`config.mk`:
```
export PLATFORM = ihp-sg13g2
export DESIGN_NAME = alu_rr_controller
export DESIGN_NICKNAME = d
export VERILOG_FILES = /design/src/rtl/alu_ctrl_pkg.sv /design/src/rtl/rr_arb2.sv /design/src/rtl/alu_rr_controller.sv
export SDC_FILE = /design/constraint.sdc
export NUM_CORES = 1
export LEC_CHECK = 0
export BUFFER_PORTS_ARGS = -buffer_cell sg13g2_buf_2
export CORE_UTILIZATION = 44
export CTS_CLUSTER_DIAMETER = 100
export DETAILED_ROUTE_END_ITERATION = 7
export PLACE_DENSITY = 0.79
export SETUP_SLACK_MARGIN = 0.15
export SYNTH_ARGS = -nofsm -noshare
export SYNTH_HDL_FRONTEND = slang
export SYNTH_SLANG_ARGS = --single-unit
```
`constraint.sdc`:
```
create_clock -name clk -period 1 [get_ports clk]
set_clock_uncertainty 0.1 [all_clocks]
set_input_delay 0.05 -clock clk [delete_from_list [all_inputs] [get_ports clk]]
set_output_delay 0.05 -clock clk [all_outputs]
set_load 0.01 [all_outputs]
```
`src/rtl/alu_ctrl_pkg.sv`:
```
// Shared types and default widths for the two-requester ALU controller.
package alu_ctrl_pkg;

  localparam int DATA_W_DEF = 4;
  localparam int OP_W_DEF   = 3;
  localparam int CNT_W_DEF  = 8;

  typedef enum logic [1:0] {
    IDLE = 2'd0,
    EXEC = 2'd1,
    RESP = 2'd2
  } alu_ctrl_state_t;

  typedef struct packed {
    logic [OP_W_DEF-1:0]   op;
    logic [DATA_W_DEF-1:0] a;
    logic [DATA_W_DEF-1:0] b;
  } alu_req_t;

endpackage

```
`src/rtl/rr_arb2.sv`:
```
// Two-way round-robin grant: a lone requester wins, a tie goes to the one
// that was not granted last.
module rr_arb2 (
  input  logic [1:0] valid,
  input  logic       last_grant,
  input  logic       en,
  output logic       grant_id,
  output logic       grant_vld
);

  always_comb begin
    grant_vld = en & (|valid);
    if (valid == 2'b11) grant_id = ~last_grant;
    else                grant_id = valid[1];
  end

endmodule

```
`src/rtl/alu_rr_controller.sv`:
```
// Arbitrates two requesters onto one combinational ALU: operands are
// registered, the result is captured and returned on a tagged response port.
module alu_rr_controller
  import alu_ctrl_pkg::*;
#(
  parameter int DATA_W = DATA_W_DEF,
  parameter int OP_W   = OP_W_DEF,
  parameter int CNT_W  = CNT_W_DEF
) (
  input  logic              clk,
  input  logic              rst,
  input  logic              req0_valid,
  input  logic [OP_W-1:0]   req0_op,
  input  logic [DATA_W-1:0] req0_a,
  input  logic [DATA_W-1:0] req0_b,
  output logic              req0_ready,
  input  logic              req1_valid,
  input  logic [OP_W-1:0]   req1_op,
  input  logic [DATA_W-1:0] req1_a,
  input  logic [DATA_W-1:0] req1_b,
  output logic              req1_ready,
  output logic [DATA_W-1:0] alu_a,
  output logic [DATA_W-1:0] alu_b,
  output logic [OP_W-1:0]   alu_op,
  input  logic [DATA_W-1:0] alu_out,
  output logic              rsp_valid,
  output logic              rsp_id,
  output logic [DATA_W-1:0] rsp_data,
  input  logic              rsp_ready,
  output logic              busy,
  output logic [CNT_W-1:0]  ops_done
);

  alu_ctrl_state_t   state_q, state_d;
  logic [DATA_W-1:0] alu_a_q, alu_a_d;
  logic [DATA_W-1:0] alu_b_q, alu_b_d;
  logic [OP_W-1:0]   alu_op_q, alu_op_d;
  logic              grant_q, grant_d;
  logic              last_grant_q, last_grant_d;
  logic              rsp_valid_q, rsp_valid_d;
  logic              rsp_id_q, rsp_id_d;
  logic [DATA_W-1:0] rsp_data_q, rsp_data_d;
  logic [CNT_W-1:0]  ops_done_q, ops_done_d;

  logic grant_id;
  logic grant_vld;

  rr_arb2 u_arb (
    .valid      ({req1_valid, req0_valid}),
    .last_grant (last_grant_q),
    .en         (state_q == IDLE),
    .grant_id   (grant_id),
    .grant_vld  (grant_vld)
  );

  assign req0_ready = grant_vld & ~grant_id;
  assign req1_ready = grant_vld &  grant_id;

  always_comb begin
    // NOTE: every next-state value starts as a copy of its flop so no path
    // through the case leaves it unassigned (which would infer a latch).
    state_d      = state_q;
    alu_a_d      = alu_a_q;
    alu_b_d      = alu_b_q;
    alu_op_d     = alu_op_q;
    grant_d      = grant_q;
    last_grant_d = last_grant_q;
    rsp_valid_d  = rsp_valid_q;
    rsp_id_d     = rsp_id_q;
    rsp_data_d   = rsp_data_q;
    ops_done_d   = ops_done_q;

    unique case (state_q)
      IDLE: begin
        if (grant_vld) begin
          alu_a_d      = grant_id ? req1_a  : req0_a;
          alu_b_d      = grant_id ? req1_b  : req0_b;
          alu_op_d     = grant_id ? req1_op : req0_op;
          grant_d      = grant_id;
          last_grant_d = grant_id;
          state_d      = EXEC;
        end
      end
      EXEC: begin
        rsp_data_d  = alu_out;
        rsp_id_d    = grant_q;
        rsp_valid_d = 1'b1;
        state_d     = RESP;
      end
      RESP: begin
        if (rsp_ready) begin
          rsp_valid_d = 1'b0;
          ops_done_d  = ops_done_q + 1'b1;
          state_d     = IDLE;
        end
      end
      default: state_d = IDLE;
    endcase
  end

  // NOTE: state is updated with non-blocking assignments so every flop
  // samples the pre-edge values computed above.
  always_ff @(posedge clk) begin
    if (rst) begin
      state_q      <= IDLE;
      alu_a_q      <= '0;
      alu_b_q      <= '0;
      alu_op_q     <= '0;
      grant_q      <= 1'b0;
      last_grant_q <= 1'b1;
      rsp_valid_q  <= 1'b0;
      rsp_id_q     <= 1'b0;
      rsp_data_q   <= '0;
      ops_done_q   <= '0;
    end else begin
      state_q      <= state_d;
      alu_a_q      <= alu_a_d;
      alu_b_q      <= alu_b_d;
      alu_op_q     <= alu_op_d;
      grant_q      <= grant_d;
      last_grant_q <= last_grant_d;
      rsp_valid_q  <= rsp_valid_d;
      rsp_id_q     <= rsp_id_d;
      rsp_data_q   <= rsp_data_d;
      ops_done_q   <= ops_done_d;
    end
  end

  assign alu_a     = alu_a_q;
  assign alu_b     = alu_b_q;
  assign alu_op    = alu_op_q;
  assign rsp_valid = rsp_valid_q;
  assign rsp_id    = rsp_id_q;
  assign rsp_data  = rsp_data_q;
  assign busy      = (state_q != IDLE);
  assign ops_done  = ops_done_q;

endmodule
```
Word level (Yosys, flattened, before mapping)
Index checks and enable logic that the tools add are counted.

storage, ports and cells
  ROM bits = 0
  bits in writable memories = 0
  word-level logic and storage cells = 38
  flip-flop bits (word level) = 29
  input port bits = 31
  bits in latches = 0
  memories = 0

cells by class
  div/mod/pow operators = 0
  bitwise logic cells = 5
  mux-type cells = 9
  shifts and indexed selects = 0
  multipliers = 0
  $add $sub $neg = 1
  magnitude comparators = 0
  equal/unequal tests = 5
  reductions and logical operators = 8

operators with widths
  cell                                                                   count
  8-bit by 1-bit adder with 8-bit output, second input constant          1
  4-bit 2-to-1 mux                                                       2
  2-bit AND reduction                                                    4
  2-bit one-hot mux with 3 select lines                                  1
  2-bit equality test, second input constant                             2
  2-bit 2-to-1 mux                                                       2
  2-bit != test, second input constant                                   2
  2-bit nonzero test                                                     2
  1-bit AND                                                              3
  3-bit 2-to-1 mux                                                       1
  2-bit by 1-bit equality test with 1-bit output, second input constant  1
  2-bit logical NOT                                                      1
  1-bit 2-to-1 mux                                                       2
  1-bit inverter                                                         2
  1-bit one-hot mux with 2 select lines                                  1
  2-bit OR reduction                                                     1

Logic depth before layout (Yosys ltp)
Gate-level depths: netlist of run 1.

  word-level depth = 4
  mapped depth = 5
  depth with buffers taken out = 4

Cells and area by module
A second synthesis of run 1 with hierarchy kept.

unflattened totals
  cell total of the unflattened synthesis = 151
  area, all modules = 2596.3 sq um

by module, submodules not included
  module             cells an instance  instances  area an instance (sq um)  sequential area each (sq um)
  alu_rr_controller  147                1          2567.3                    1420.7
  rr_arb2            4                  1          29.0                      0.0

Worst setup path before layout of run 1
No wires, ideal clock.

  path type = reg2reg
  start = reg ops_done_q[1] (netlist: ops_done[1])
  end = reg ops_done_q[6] (netlist: ops_done[6])
  buffers on the path = 0
  data arrival time = 0.724 ns
  setup slack = 0.053 ns
  period minus slack after synthesis = 0.947 ns
  library setup time = 0.124 ns
  stages on the path, launching flop included = 5
  cells stage by stage = dfrbpq_1 -> nand3_1 -> nor4_1 -> xnor2_1 -> nor2_1

between the ends
  word-level cells in the longest chain between the ends = 1

ends and longest elaborated chain
  what                                    line                      source
  start, declared                         alu_rr_controller.sv:43   logic [CNT_W-1:0] ops_done_q, ops_done_d;
  start signal, assigned                  alu_rr_controller.sv:125  ops_done_q <= ops_done_d;
  8-bit by 1-bit adder with 8-bit output  alu_rr_controller.sv:93   ops_done_d = ops_done_q + 1'b1;

Every way passes these cells.
A chain may end at the register's enable or synchronous reset.

Final worst setup path of run 1
  start = reg state_q[0]
  end = reg alu_a_q[2] (netlist: alu_a[2])

between the ends
  word-level cells in the longest chain between the ends = 3

ends and longest elaborated chain
  what                             line                                              source
  start, declared                  alu_rr_controller.sv:34                           alu_ctrl_state_t state_q, state_d;
  start signal, assigned           alu_rr_controller.sv:116                          state_q <= state_d;
  2-bit logical NOT *              alu_rr_controller.sv:51, alu_rr_controller.sv:73
  1-bit AND                        rr_arb2.sv:12                                     grant_vld = en & (|valid);
  2-bit AND reduction (no line) *  --
  end signal, assigned             alu_rr_controller.sv:117                          alu_a_q <= alu_a_d;
  end, declared                    alu_rr_controller.sv:35                           logic [DATA_W-1:0] alu_a_q, alu_a_d;

Mark *: on every way between the ends. The rest lies on a longest branch, timed or not.

==> key figures, run 1 <==
Outcome
  • Status: complete, but fails checks
  • Failing checks: negative setup slack

Floorplanning
  • Starting Density: ~46%
  • Die W: 110 µm
  • Core ar.: 5340 µm²
  • Rows: 19
  • # IOs: 59
  • Tap Count: 0
  • Die area: 12100 µm²
  • Die height: 110 µm

CTS
  • Clock transition at path regs: approximately 0.04 ns
  • CTS Buffer Depth: 2
  • CTS tree: built
  • Number of H-tree levels: 3
  • CTS Buf Count: 9
  • Clock latency on the worst-skew pair: 0.22 ns
  • # clock sinks: 29
  • Root Buffer: buf_4

Logic synthesis
  • Sequential area share after synthesis: between 50 and 60%
  • Synthesis-stage register bit count: 29
  • Area leader, netlist: dfrbpq_1
  • Post-Synthesis Cells: ~140
  • Post-synth top area share: 57.3%
  • Yosys warns: 1
  • Syn Std Cell Area: about 2500 µm²
  • Synth Area per Inst: 17.5 µm²
  • Area contributors post-synth: dfrbpq_1 57%, a21oi_1 7.7%, a22oi_1 4.8%
  • Post-synth cell types: 22

STA
  • Final setup fails: 3
  • Worst relative slew slack: 92.4%
  • Worst hold slack: ~0.047 ns
  • Final min period: 1.02 ns
  • Period Utilization, post-route: 102%
  • Final number of max-transition violations: 0
  • RSZ-0062 raised after global routing: yes
  • Max Clk Rate: between 900 and 1000 MHz
  • Final worst-path setup slack: -0.0229 ns
  • Actual slew at the worst max-slew pin: around 0.19 ns
  • Final hold vios: 0
  • Max-fanout violation count: 0

Cells and area
  • Area Overhead vs Synth: 74.3%
  • Most frequent cells in the layout: 67 x buf_2, 29 x tiehi, 29 x dlygate4sd3_1
  • Post-layout util: 80.9%
  • Proportion of layout cells with a drive suffix above 1: 37.3%
  • Fillers: 196
  • Fin nets: 332
  • Most common cell after layout, fill and taps aside: buf_2
  • Diode count: 0

Worst setup path
  • Crit-path max FO: 7
  • Startpoint Class: flop
  • WP data required: ~0.99 ns
  • Arrival time worst endpoint: roughly 1 ns
  • Worst setup EP type: flop
  • Type of the worst setup path: reg -> reg

Routing
  • Metal3 routed WL: ~2800 µm
  • Via Count: between 1500 and 2000
  • DRT Pass-1 Iters: 4
  • Drt via density: ~5.2
  • Post-Route WL: roughly 7400 µm
  • Wire length per cell: 24.0 µm
  • Routed length on Metal4: 717 µm
  • Number of routed nets with antenna violations: 0
  • # DRC: 0
  • Metal2 WL: 3830 µm
  • DR iter-0 viols: around 100

GRT
  • GRT Util Overall: between 8 and 9%
  • Vias in the first global route: between 1000 and 1500
  • Gr ovfl total: 0
  • Largest net degree at the start of global routing: 9
  • Initial antenna violation count: 0
  • First-pass GRT wire length: 10700 µm

Flow run
  • Max-Cap Viols: 0

Pwr
  • Cell Pwr Density: around 660 nW/µm²
  • Worst-case vdd ir drop: 9380 µV
  • Static Leak: 0.105 µW

Place
  • Detailed placer's ending HPWL: approximately 4200 µm
  • Routability cong.: ~0.52
  • Port Buffers: a little under 60

Min path
  • Hold Path Class: in -> reg
## worst paths after layout
kind / endpoint / from / cells after the start / slack [ns]
hold / removal: last_grant_q / req1_valid / 4 / 0.05
setup / recovery: alu_a[2] / state_q[0] / 6 / -0.02
hold reg to reg: rsp_id / rsp_id / 2 / 0.21
setup reg to reg: alu_a[2] / state_q[0] / 6 / -0.02
## area by class of cell
type	instances	area [µm²]	area share (%)
clock buffer	13	160	3.69
clock inverter	3	16.3	0.378
inverter	7	43.5	1.01
multi-input combinational	97	1030	23.8
sequential	29	1430	33.1
tie	29	210	4.87
timing repair buffer	128	1440	33.2
## metrics by stage
stage | instance area (µm²) | total power (µW) | TNS [ns] | setup WS, ns | cells
floorplan | 2730 | 1860 | 0 | 0.0653 | 170
global placement | 3300 | 1990 | 0 | 0.0566 | 236
detailed placement | 3300 | 1990 | 0 | 0.00560 | 236
CTS | 4100 | 2780 | 0 | 0.0154 | 293
global route | 4320 | 2990 | -1.40 | -0.121 | 306
finish | 4320 | 2870 | -0.0534 | -0.0229 | 306
## synthesized netlist by cell type, drive strengths merged
| cell | n |
|---|---|
| nor2b | 1 |
| xnor2 | 8 |
| a22oi | 11 |
| o21ai | 3 |
| nor3 | 3 |
| buf | 8 |
| nor4 | 2 |
| nor2 | 15 |
| nand2 | 14 |
| inv | 7 |
| dfrbpq | 29 |
| and3 | 1 |
| nand3b | 1 |
| nand2b | 2 |
| a21oi | 21 |
| and2 | 2 |
| tiehi | 1 |
| or2 | 1 |
| nand3 | 12 |
## routing by layer
layer	GRT usage, %	up-vias	part of all wire (%)
Metal1	-	803	-
Metal4	0	2	9.8
Metal3	10.7	77	38
Metal5	0	-	0.27
Metal2	24.3	700	52
## critical path, stage by stage, from the launching register on
cell,delay [ns]
dfrbpq_2,0.20
nor2_2,0.09
buf_2,0.10
o21ai_1,0.06
buf_2,0.13
a22oi_1,0.11
a21oi_1,0.10
## power by group
group	internal [µW]	total, µW	switching [µW]
Combinational	272	489	217
Clock	383	696	313
Sequential	1660	1690	30.9
## registers in the layout, indices dropped and copies added, names as in the netlist
| register | cells |
|---|---|
| last_grant_q | 1 |
| alu_a | 4 |
| rsp_valid | 1 |
| grant_q | 1 |
| rsp_data | 4 |
| rsp_id | 1 |
| state_q | 2 |
| alu_b | 4 |
| ops_done | 8 |
| alu_op | 3 |
## logic make-up after synthesis
family	Yosys count	synth area share [%]
simple gates	54	18.2
flops	29	57.3
xor+xnor	8	4.68
compound gates	35	13.6
buf+inv	15	5.93
other cells	1	0.293
## repair_timing
| action | in CTS | in global routing |
|---|---|---|
| setup buffers | 12 | 13 |
| pin swaps | 9 | 19 |
| gates resized for setup | 13 | 25 |
| hold buffers | 29 | 0 |
| cloned | 0 | 0 |
| setup endpoints to repair | 29 | 31 |
| hold endpoints to repair | 20 | 0 |
Note: power is estimated with default switching activity, not from simulation.
==> inputs of run 2 (changes only) <==
--- a/config.mk
+++ b/config.mk
@@ -10,7 +10,6 @@
 export CTS_CLUSTER_DIAMETER = 100
 export DETAILED_ROUTE_END_ITERATION = 7
 export PLACE_DENSITY = 0.79
-export SETUP_SLACK_MARGIN = 0.15
 export SYNTH_ARGS = -nofsm -noshare
 export SYNTH_HDL_FRONTEND = slang
 export SYNTH_SLANG_ARGS = --single-unit
==> run 2 against run 1 <==
Against the previous run: the run now ends clean; largest power group unchanged; sequential cell count stayed put; clock power shrank 11%; clock-buffer cell count decreased by 4; via count fell by 7.1%.
==> key figures, run 2 (synthesis results as in run 1) <==
Outcome
  • Status: finished clean (was complete, but fails checks)

Worst setup path
  • CP top delay family: simple AND/OR/NAND/NOR gates (was compound AO/OA/AOI/OAI gates)
  • Buf+Inv Stages, Crit Path: 2 (unchanged)
  • Worst r2r src: state_q[1] (was state_q[0])
  • Worst setup EP type: output pin (was flop)
  • Crit path cell chain: nor2_2 > and2_2 > buf_8 > and2_1 > buf_2 (was nor2_2 > buf_2 > o21ai_1 > buf_2 > a22oi_1 > a21oi_1)
  • Max incr delay on CP: 0.19 ns (was 0.20 ns)
  • Flop2flop setup slack: 0.02 ns (was -0.02 ns)
  • Startpoint Class: flop (unchanged)
  • Type of the worst setup path: reg -> out (was reg -> reg)
  • Crit-path max FO: 3 (was 7)
  • Worst r2r path cells: 6 (unchanged)
  • Slowest-stage cell, CP: dfrbpq_2 (unchanged)
  • WP data required: 0.85 ns (was 0.99 ns)
  • Arrival time worst endpoint: 0.84 ns (was 1.01 ns)
  • R2R Path End: alu_b[2] (was alu_a[2])

GRT
  • GRT Util Overall: 7.64% (was 8.31%)
  • First-pass GRT wire length: 9850 µm (was 10700 µm)
  • Gr ovfl total: 0 (unchanged)
  • Initial antenna violation count: 0 (unchanged)
  • Vias in the first global route: 1406 (was 1480)
  • Largest net degree at the start of global routing: 9 (unchanged)

CTS
  • Clock transition at path regs: 0.04 ns (about the same)
  • # clock sinks: 29 (unchanged)
  • Clock latency on the worst-skew pair: 0.21 ns (was 0.22 ns)
  • Root Buffer: buf_4 (unchanged)
  • Number of H-tree levels: 3 (unchanged)
  • CTS Buffer Depth: 2 (unchanged)
  • CTS tree: built (unchanged)
  • CTS Buf Count: 9 (unchanged)

Routing
  • Via Count: 1470 (was 1582)
  • Post-Route WL: 6610 µm (was 7350 µm)
  • Wire length per cell: 22.9 µm (was 24.0 µm)
  • Drt via density: 5.10 (was 5.17)
  • DR iter-0 viols: 96 (was 101)
  • # DRC: 0 (unchanged)
  • Number of routed nets with antenna violations: 0 (unchanged)
  • DRT Pass-1 Iters: 4 (unchanged)
  • Metal3 routed WL: 2530 µm (was 2790 µm)
  • Routed length on Metal4: 383 µm (was 717 µm)
  • Metal2 WL: 3690 µm (was 3830 µm)

STA
  • Final number of max-transition violations: 0 (unchanged)
  • Worst relative slew slack: 93.6% (was 92.4%)
  • Final min period: 0.992 ns (was 1.02 ns)
  • Final setup fails: 0 (was 3)
  • Max Clk Rate: 1010 MHz (was 978 MHz)
  • Final hold vios: 0 (unchanged)
  • Period Utilization, post-route: 99.2% (was 102%)
  • TNS Setup: 0 ns (was -0.0534 ns)
  • Actual slew at the worst max-slew pin: 0.161 ns (was 0.189 ns)
  • RSZ-0062 raised after global routing: yes (unchanged)
  • Max-fanout violation count: 0 (unchanged)

Floorplanning
  • Die height: 110 µm (unchanged)
  • Die area: 12100 µm² (unchanged)
  • Core ar.: 5340 µm² (unchanged)
  • # IOs: 59 (unchanged)
  • Tap Count: 0 (unchanged)
  • Starting Density: 46.4% (unchanged)
  • Die W: 110 µm (unchanged)
  • Rows: 19 (unchanged)

Place
  • Detailed placer's ending HPWL: 4340 µm (was 4220 µm)
  • Routability cong.: 0.539 (was 0.523)
  • Port Buffers: 58 (unchanged)

Min path
  • Hold Path Class: in -> reg (unchanged)
  • HP Start: req1_valid (unchanged)
  • Hold Path Stages: 4 (unchanged)
  • Worst min-delay path endpoint: last_grant_q (unchanged)

Cells and area
  • Diode count: 0 (unchanged)
  • Area Overhead vs Synth: 63.9% (was 74.3%)
  • Proportion of layout cells with a drive suffix above 1: 30.9% (was 37.3%)
  • Area of the multi-input gates: 947 µm² (was 1030 µm²)
  • Fillers: 228 (was 196)
  • Most common cell after layout, fill and taps aside: buf_2 (unchanged)
  • Register area: 1430 µm² (about the same)
  • Max FFs per register: 8 (unchanged)
  • Most frequent cells in the layout: 61 x buf_2, 29 x tiehi, 28 x dlygate4sd3_1 (was 67 x buf_2, 29 x tiehi, 29 x dlygate4sd3_1)
  • Fin nets: 318 (was 332)

Pwr
  • Static Leak: 0.115 µW (was 0.105 µW)
  • Worst-case vdd ir drop: 7330 µV (was 9380 µV)
  • Cell Pwr Density: 670 nW/µm² (was 665 nW/µm²)
  • Total power: 2720 µW (was 2870 µW)

Flow run
  • Max-Cap Viols: 0 (unchanged)
==> run 2: cell types whose count changed in the layout (fill, tap and decap cells not counted), sizes merged <==
| cell | change |
|---|---|
| dlygate4sd3 | -1 |
| buf | -17 |
==> run 2: layout make-up <==
class | count | area share, %
Inverter | 7 | 0.937
Timing Repair Buffer | 114 | 31.9
Clock buffer | 9 | 3.21
Multi-Input combinational cell | 97 | 23.3
Sequential cell | 29 | 35.1
Clock inverter | 3 | 0.402
Tie cell | 29 | 5.18
==> run 2: worst max path at each step <==
stage	from	endpoint	slack, ns	cells after the start
2_1_floorplan	ops_done[1]	ops_done[6]	0.05	4
3_3_place_gp	ops_done[0]	ops_done[5]	0.05	5
3_5_place_dp	state_q[1]	alu_b[3]	0.006	5
4_1_cts	state_q[0]	alu_b[3]	0.003	6
5_1_grt	last_grant_q	req0_ready	-0.05	4
6_report	state_q[1]	req0_ready	0.008	5
==> run 2: stage by stage <==
| step | cell area [µm²] | utilization [%] | setup slack, ns | cells | hold slack, ns |
|---|---|---|---|---|---|
| final | 4060 | 76.1 | 0.00769 | 288 | 0.0291 |
| after global routing | 4060 | 76.1 | -0.0496 | 288 | 0.0365 |
| after CTS | 3940 | 73.7 | 0.00318 | 284 | 0.0188 |
| after detailed placement | 3290 | 61.6 | 0.00551 | 240 | 0.120 |
| after global placement | 3290 | 61.6 | 0.0485 | 240 | 0.121 |
| after floorplan | 2680 | - | 0.0527 | 170 | 0.0558 |
==> run 2: where the power goes <==
part	internal (µW)	switching [µW]
Combinational	233	188
Clock	337	282
Sequential	1660	26.2
Total	2230	496
==> run 2: tightest hold or removal path, stage by stage <==
cell     delay, ns
buf_2         0.07
a21oi_1       0.06
a21oi_1       0.04
or2_1         0.06
==> run 2: repair_timing <==
action,in CTS,in global routing
hold buffers,28,0
setup buffers,4,4
endpoints found under the hold margin,17,0
endpoints found under the setup margin,6,23
pin swaps,3,15
gates resized for setup,3,17
==> run 2: layer usage <==
metal	GRT usage, %	share of wire [%]
Metal5	0	0
Metal4	0	5.8
Metal3	10.1	38
Metal2	22.1	56
==> inputs of run 3 (changes only) <==
--- a/config.mk
+++ b/config.mk
@@ -6,10 +6,12 @@
 export NUM_CORES = 1
 export LEC_CHECK = 0
 export BUFFER_PORTS_ARGS = -buffer_cell sg13g2_buf_2
+export CAP_MARGIN = 20
 export CORE_UTILIZATION = 44
 export CTS_CLUSTER_DIAMETER = 100
 export DETAILED_ROUTE_END_ITERATION = 7
 export PLACE_DENSITY = 0.79
+export SETUP_SLACK_MARGIN = 0.2
 export SYNTH_ARGS = -nofsm -noshare
 export SYNTH_HDL_FRONTEND = slang
 export SYNTH_SLANG_ARGS = --single-unit
==> run 3 against run 2 <==
Against the previous run: the run now ends with negative setup slack unresolved; design area is 8.4% higher; setup slack got worse by 0.13 ns; utilization rose by 6.4 points; fmax shrank 12%; die area is the same; hold slack improved by 0.022 ns; global-route usage rose by 0.56 points; critical endpoint is now ops_done[6]; largest power group unchanged; highest routed layer is now Metal5.
==> key figures, run 3 (synthesis results as in run 1) <==
Floorplanning
  • Rows: 19 (unchanged)
  • Die area: 12100 µm² (unchanged)
  • # IOs: 59 (unchanged)
  • Die W: 110 µm (unchanged)
  • Tap Count: 0 (unchanged)
  • Core ar.: 5340 µm² (unchanged)
  • Die height: 110 µm (unchanged)
  • Starting Density: 46.4% (unchanged)

STA
  • Final setup fails: 23 (was 0)
  • Final hold vios: 0 (unchanged)
  • Actual slew at the worst max-slew pin: 0.190 ns (was 0.161 ns)
  • Worst hold slack: 0.0514 ns (was 0.0291 ns)
  • Final number of max-transition violations: 0 (unchanged)
  • Worst relative slew slack: 92.4% (was 93.6%)
  • RSZ-0062 raised after global routing: yes (unchanged)
  • Period Utilization, post-route: 113% (was 99.2%)
  • Max Clk Rate: 888 MHz (was 1010 MHz)
  • Max-fanout violation count: 0 (unchanged)
  • Final min period: 1.13 ns (was 0.992 ns)
  • Final worst-path setup slack: -0.126 ns (was 0.00769 ns)

CTS
  • Root Buffer: buf_4 (unchanged)
  • CTS Buf Count: 9 (unchanged)
  • Number of H-tree levels: 3 (unchanged)
  • Clock latency on the worst-skew pair: 0.22 ns (was 0.21 ns)
  • Clock transition at path regs: 0.04 ns (about the same)
  • CTS Buffer Depth: 2 (unchanged)
  • CTS tree: built (unchanged)
  • # clock sinks: 29 (unchanged)

Cells and area
  • Diode count: 0 (unchanged)
  • Fillers: 161 (was 228)
  • Most frequent cells in the layout: 66 x buf_2, 30 x dlygate4sd3_1, 29 x tiehi (was 61 x buf_2, 29 x tiehi, 28 x dlygate4sd3_1)
  • Proportion of layout cells with a drive suffix above 1: 39.5% (was 30.9%)
  • Area Overhead vs Synth: 77.7% (was 63.9%)
  • Max FFs per register: 8 (unchanged)
  • Fin nets: 328 (was 318)
  • Most common cell after layout, fill and taps aside: buf_2 (unchanged)

Pwr
  • Worst-case vdd ir drop: 6290 µV (was 7330 µV)
  • Clock power share: 23.6% (was 22.7%)
  • Int Power: 2350 µW (was 2230 µW)
  • Static Leak: 0.110 µW (was 0.115 µW)
  • Cell Pwr Density: 669 nW/µm² (was 670 nW/µm²)
  • Sw frac: 20.3% (was 18.2%)
  • Psw: 597 µW (was 496 µW)
  • Comb pwr share: 19.1% (was 15.5%)
  • Sequential share of power: 57.3% (was 61.8%)

Flow run
  • Max-Cap Viols: 0 (unchanged)

Worst setup path
  • WP data required: 1.00 ns (was 0.85 ns)
  • Flop2flop setup slack: -0.13 ns (was 0.02 ns)
  • CP Depth: 6 (was 5)
  • Max incr delay on CP: 0.20 ns (was 0.19 ns)
  • Crit path cell chain: buf_1 > nand3b_1 > buf_4 > nor4_2 > xnor2_1 > nor2_1 (was nor2_2 > and2_2 > buf_8 > and2_1 > buf_2)
  • Origin of the worst setup path: state_q[1] (unchanged)
  • Critical path endpoint: ops_done[6] (was req0_ready)
  • Startpoint Class: flop (unchanged)
  • Worst r2r path cells: 6 (unchanged)
  • Crit-path max FO: 8 (was 3)
  • Buf+Inv Stages, Crit Path: 2 (unchanged)
  • Worst setup EP type: flop (was output pin)
  • R2R Path End: ops_done[6] (was alu_b[2])
  • Worst r2r src: state_q[1] (unchanged)
  • Arrival time worst endpoint: 1.13 ns (was 0.84 ns)
  • Type of the worst setup path: reg -> reg (was reg -> out)
  • CP top delay family: simple AND/OR/NAND/NOR gates (unchanged)
  • Slowest-stage cell, CP: dfrbpq_2 (unchanged)

Place
  • Detailed placer's ending HPWL: 4180 µm (was 4340 µm)
  • Routability cong.: 0.512 (was 0.539)
  • Place WS: -0.0127 ns (was 0.00551 ns)
  • Port Buffers: 58 (unchanged)

Min path
  • Hold Path Class: in -> reg (unchanged)

Routing
  • Drt via density: 5.62 (was 5.10)
  • Post-Route WL: 8150 µm (was 6610 µm)
  • DRT Pass-1 Iters: 4 (unchanged)
  • DR iter-0 viols: 138 (was 96)
  • Wire length per cell: 27.1 µm (was 22.9 µm)
  • Via Count: 1692 (was 1470)
  • # DRC: 0 (unchanged)
  • Number of routed nets with antenna violations: 0 (unchanged)

Outcome
  • Failing checks: negative setup slack
  • Status: complete, but fails checks (was finished clean)

GRT
  • Gr ovfl total: 0 (unchanged)
  • Initial antenna violation count: 0 (unchanged)
  • Vias in the first global route: 1579 (was 1406)
  • GRT Util Overall: 8.20% (was 7.64%)
  • First-pass GRT wire length: 10500 µm (was 9850 µm)
  • Largest net degree at the start of global routing: 9 (unchanged)
## run 3: changes by cell type in the layout (fill, tap and decap cells not counted), sizes merged
cell,delta
dlygate4sd3,+2
buf,+11
## run 3: worst min-delay path: cells and delay by family
family | cells | cell delay [ns]
buf+inv | 1 | 0.08
simple gates | 1 | 0.06
compound gates | 2 | 0.12
## run 3: worst min-delay path by stage
stage | start | end | slack, ns | cells past startpoint
floorplan | alu_out[0] | rsp_data[0] | 0.06 | 2
global placement | alu_out[2] | rsp_data[2] | 0.13 | 3
detailed placement | req0_b[3] | alu_b[3] | 0.13 | 3
CTS | req1_valid | last_grant_q | 0.03 | 4
global route | req1_valid | last_grant_q | 0.04 | 4
finish | req1_valid | last_grant_q | 0.05 | 4
## run 3: layout make-up
class | count | area (µm²) | area share, %
repair buffers | 124 | 1530 | 34.7
flip-flops and latches | 29 | 1430 | 32.4
multi-input cells | 97 | 1020 | 23.1
tie cells | 29 | 210 | 4.78
clock buffers | 12 | 152 | 3.46
inverters | 7 | 50.8 | 1.15
clock inverters | 3 | 16.3 | 0.371
## run 3: through the flow
stage | std cells | instance area (µm²) | power, µW | TNS [ns] | util [%]
global placement | 236 | 3300 | 1990 | 0 | 61.8
floorplan | 170 | 2740 | 1870 | 0 | -
global route | 301 | 4410 | 3040 | -2.93 | 82.5
detailed placement | 236 | 3300 | 1990 | -0.0131 | 61.8
CTS | 296 | 4170 | 2790 | -0.160 | 78.1
finish | 301 | 4410 | 2950 | -1.52 | 82.5
## run 3: repair_timing
action | 4_1_cts | 5_1_grt
endpoints found under the hold margin | 21 | 0
setup buffers | 15 | 5
gates resized for setup | 15 | 29
hold buffers | 30 | 0
pin swaps | 7 | 25
setup endpoints to repair | 30 | 32
## run 3: power by group through the flow
stage / registers (µW) / clock network (µW) / logic [µW]
floorplan: 1710 / 0 / 155
global placement: 1700 / 0 / 286
detailed placement: 1700 / 0 / 290
CTS: 1680 / 669 / 436
global route: 1690 / 751 / 601
finish: 1690 / 696 / 563
## run 3: per-layer routing
metal | GRT usage (%) | share of wire [%] | wire [µm]
Metal2 | 21.8 | 50 | 4050
Metal3 | 11.5 | 37 | 3000
Metal4 | 1.03 | 13 | 1080
Metal5 | 0 | 0.12 | 10
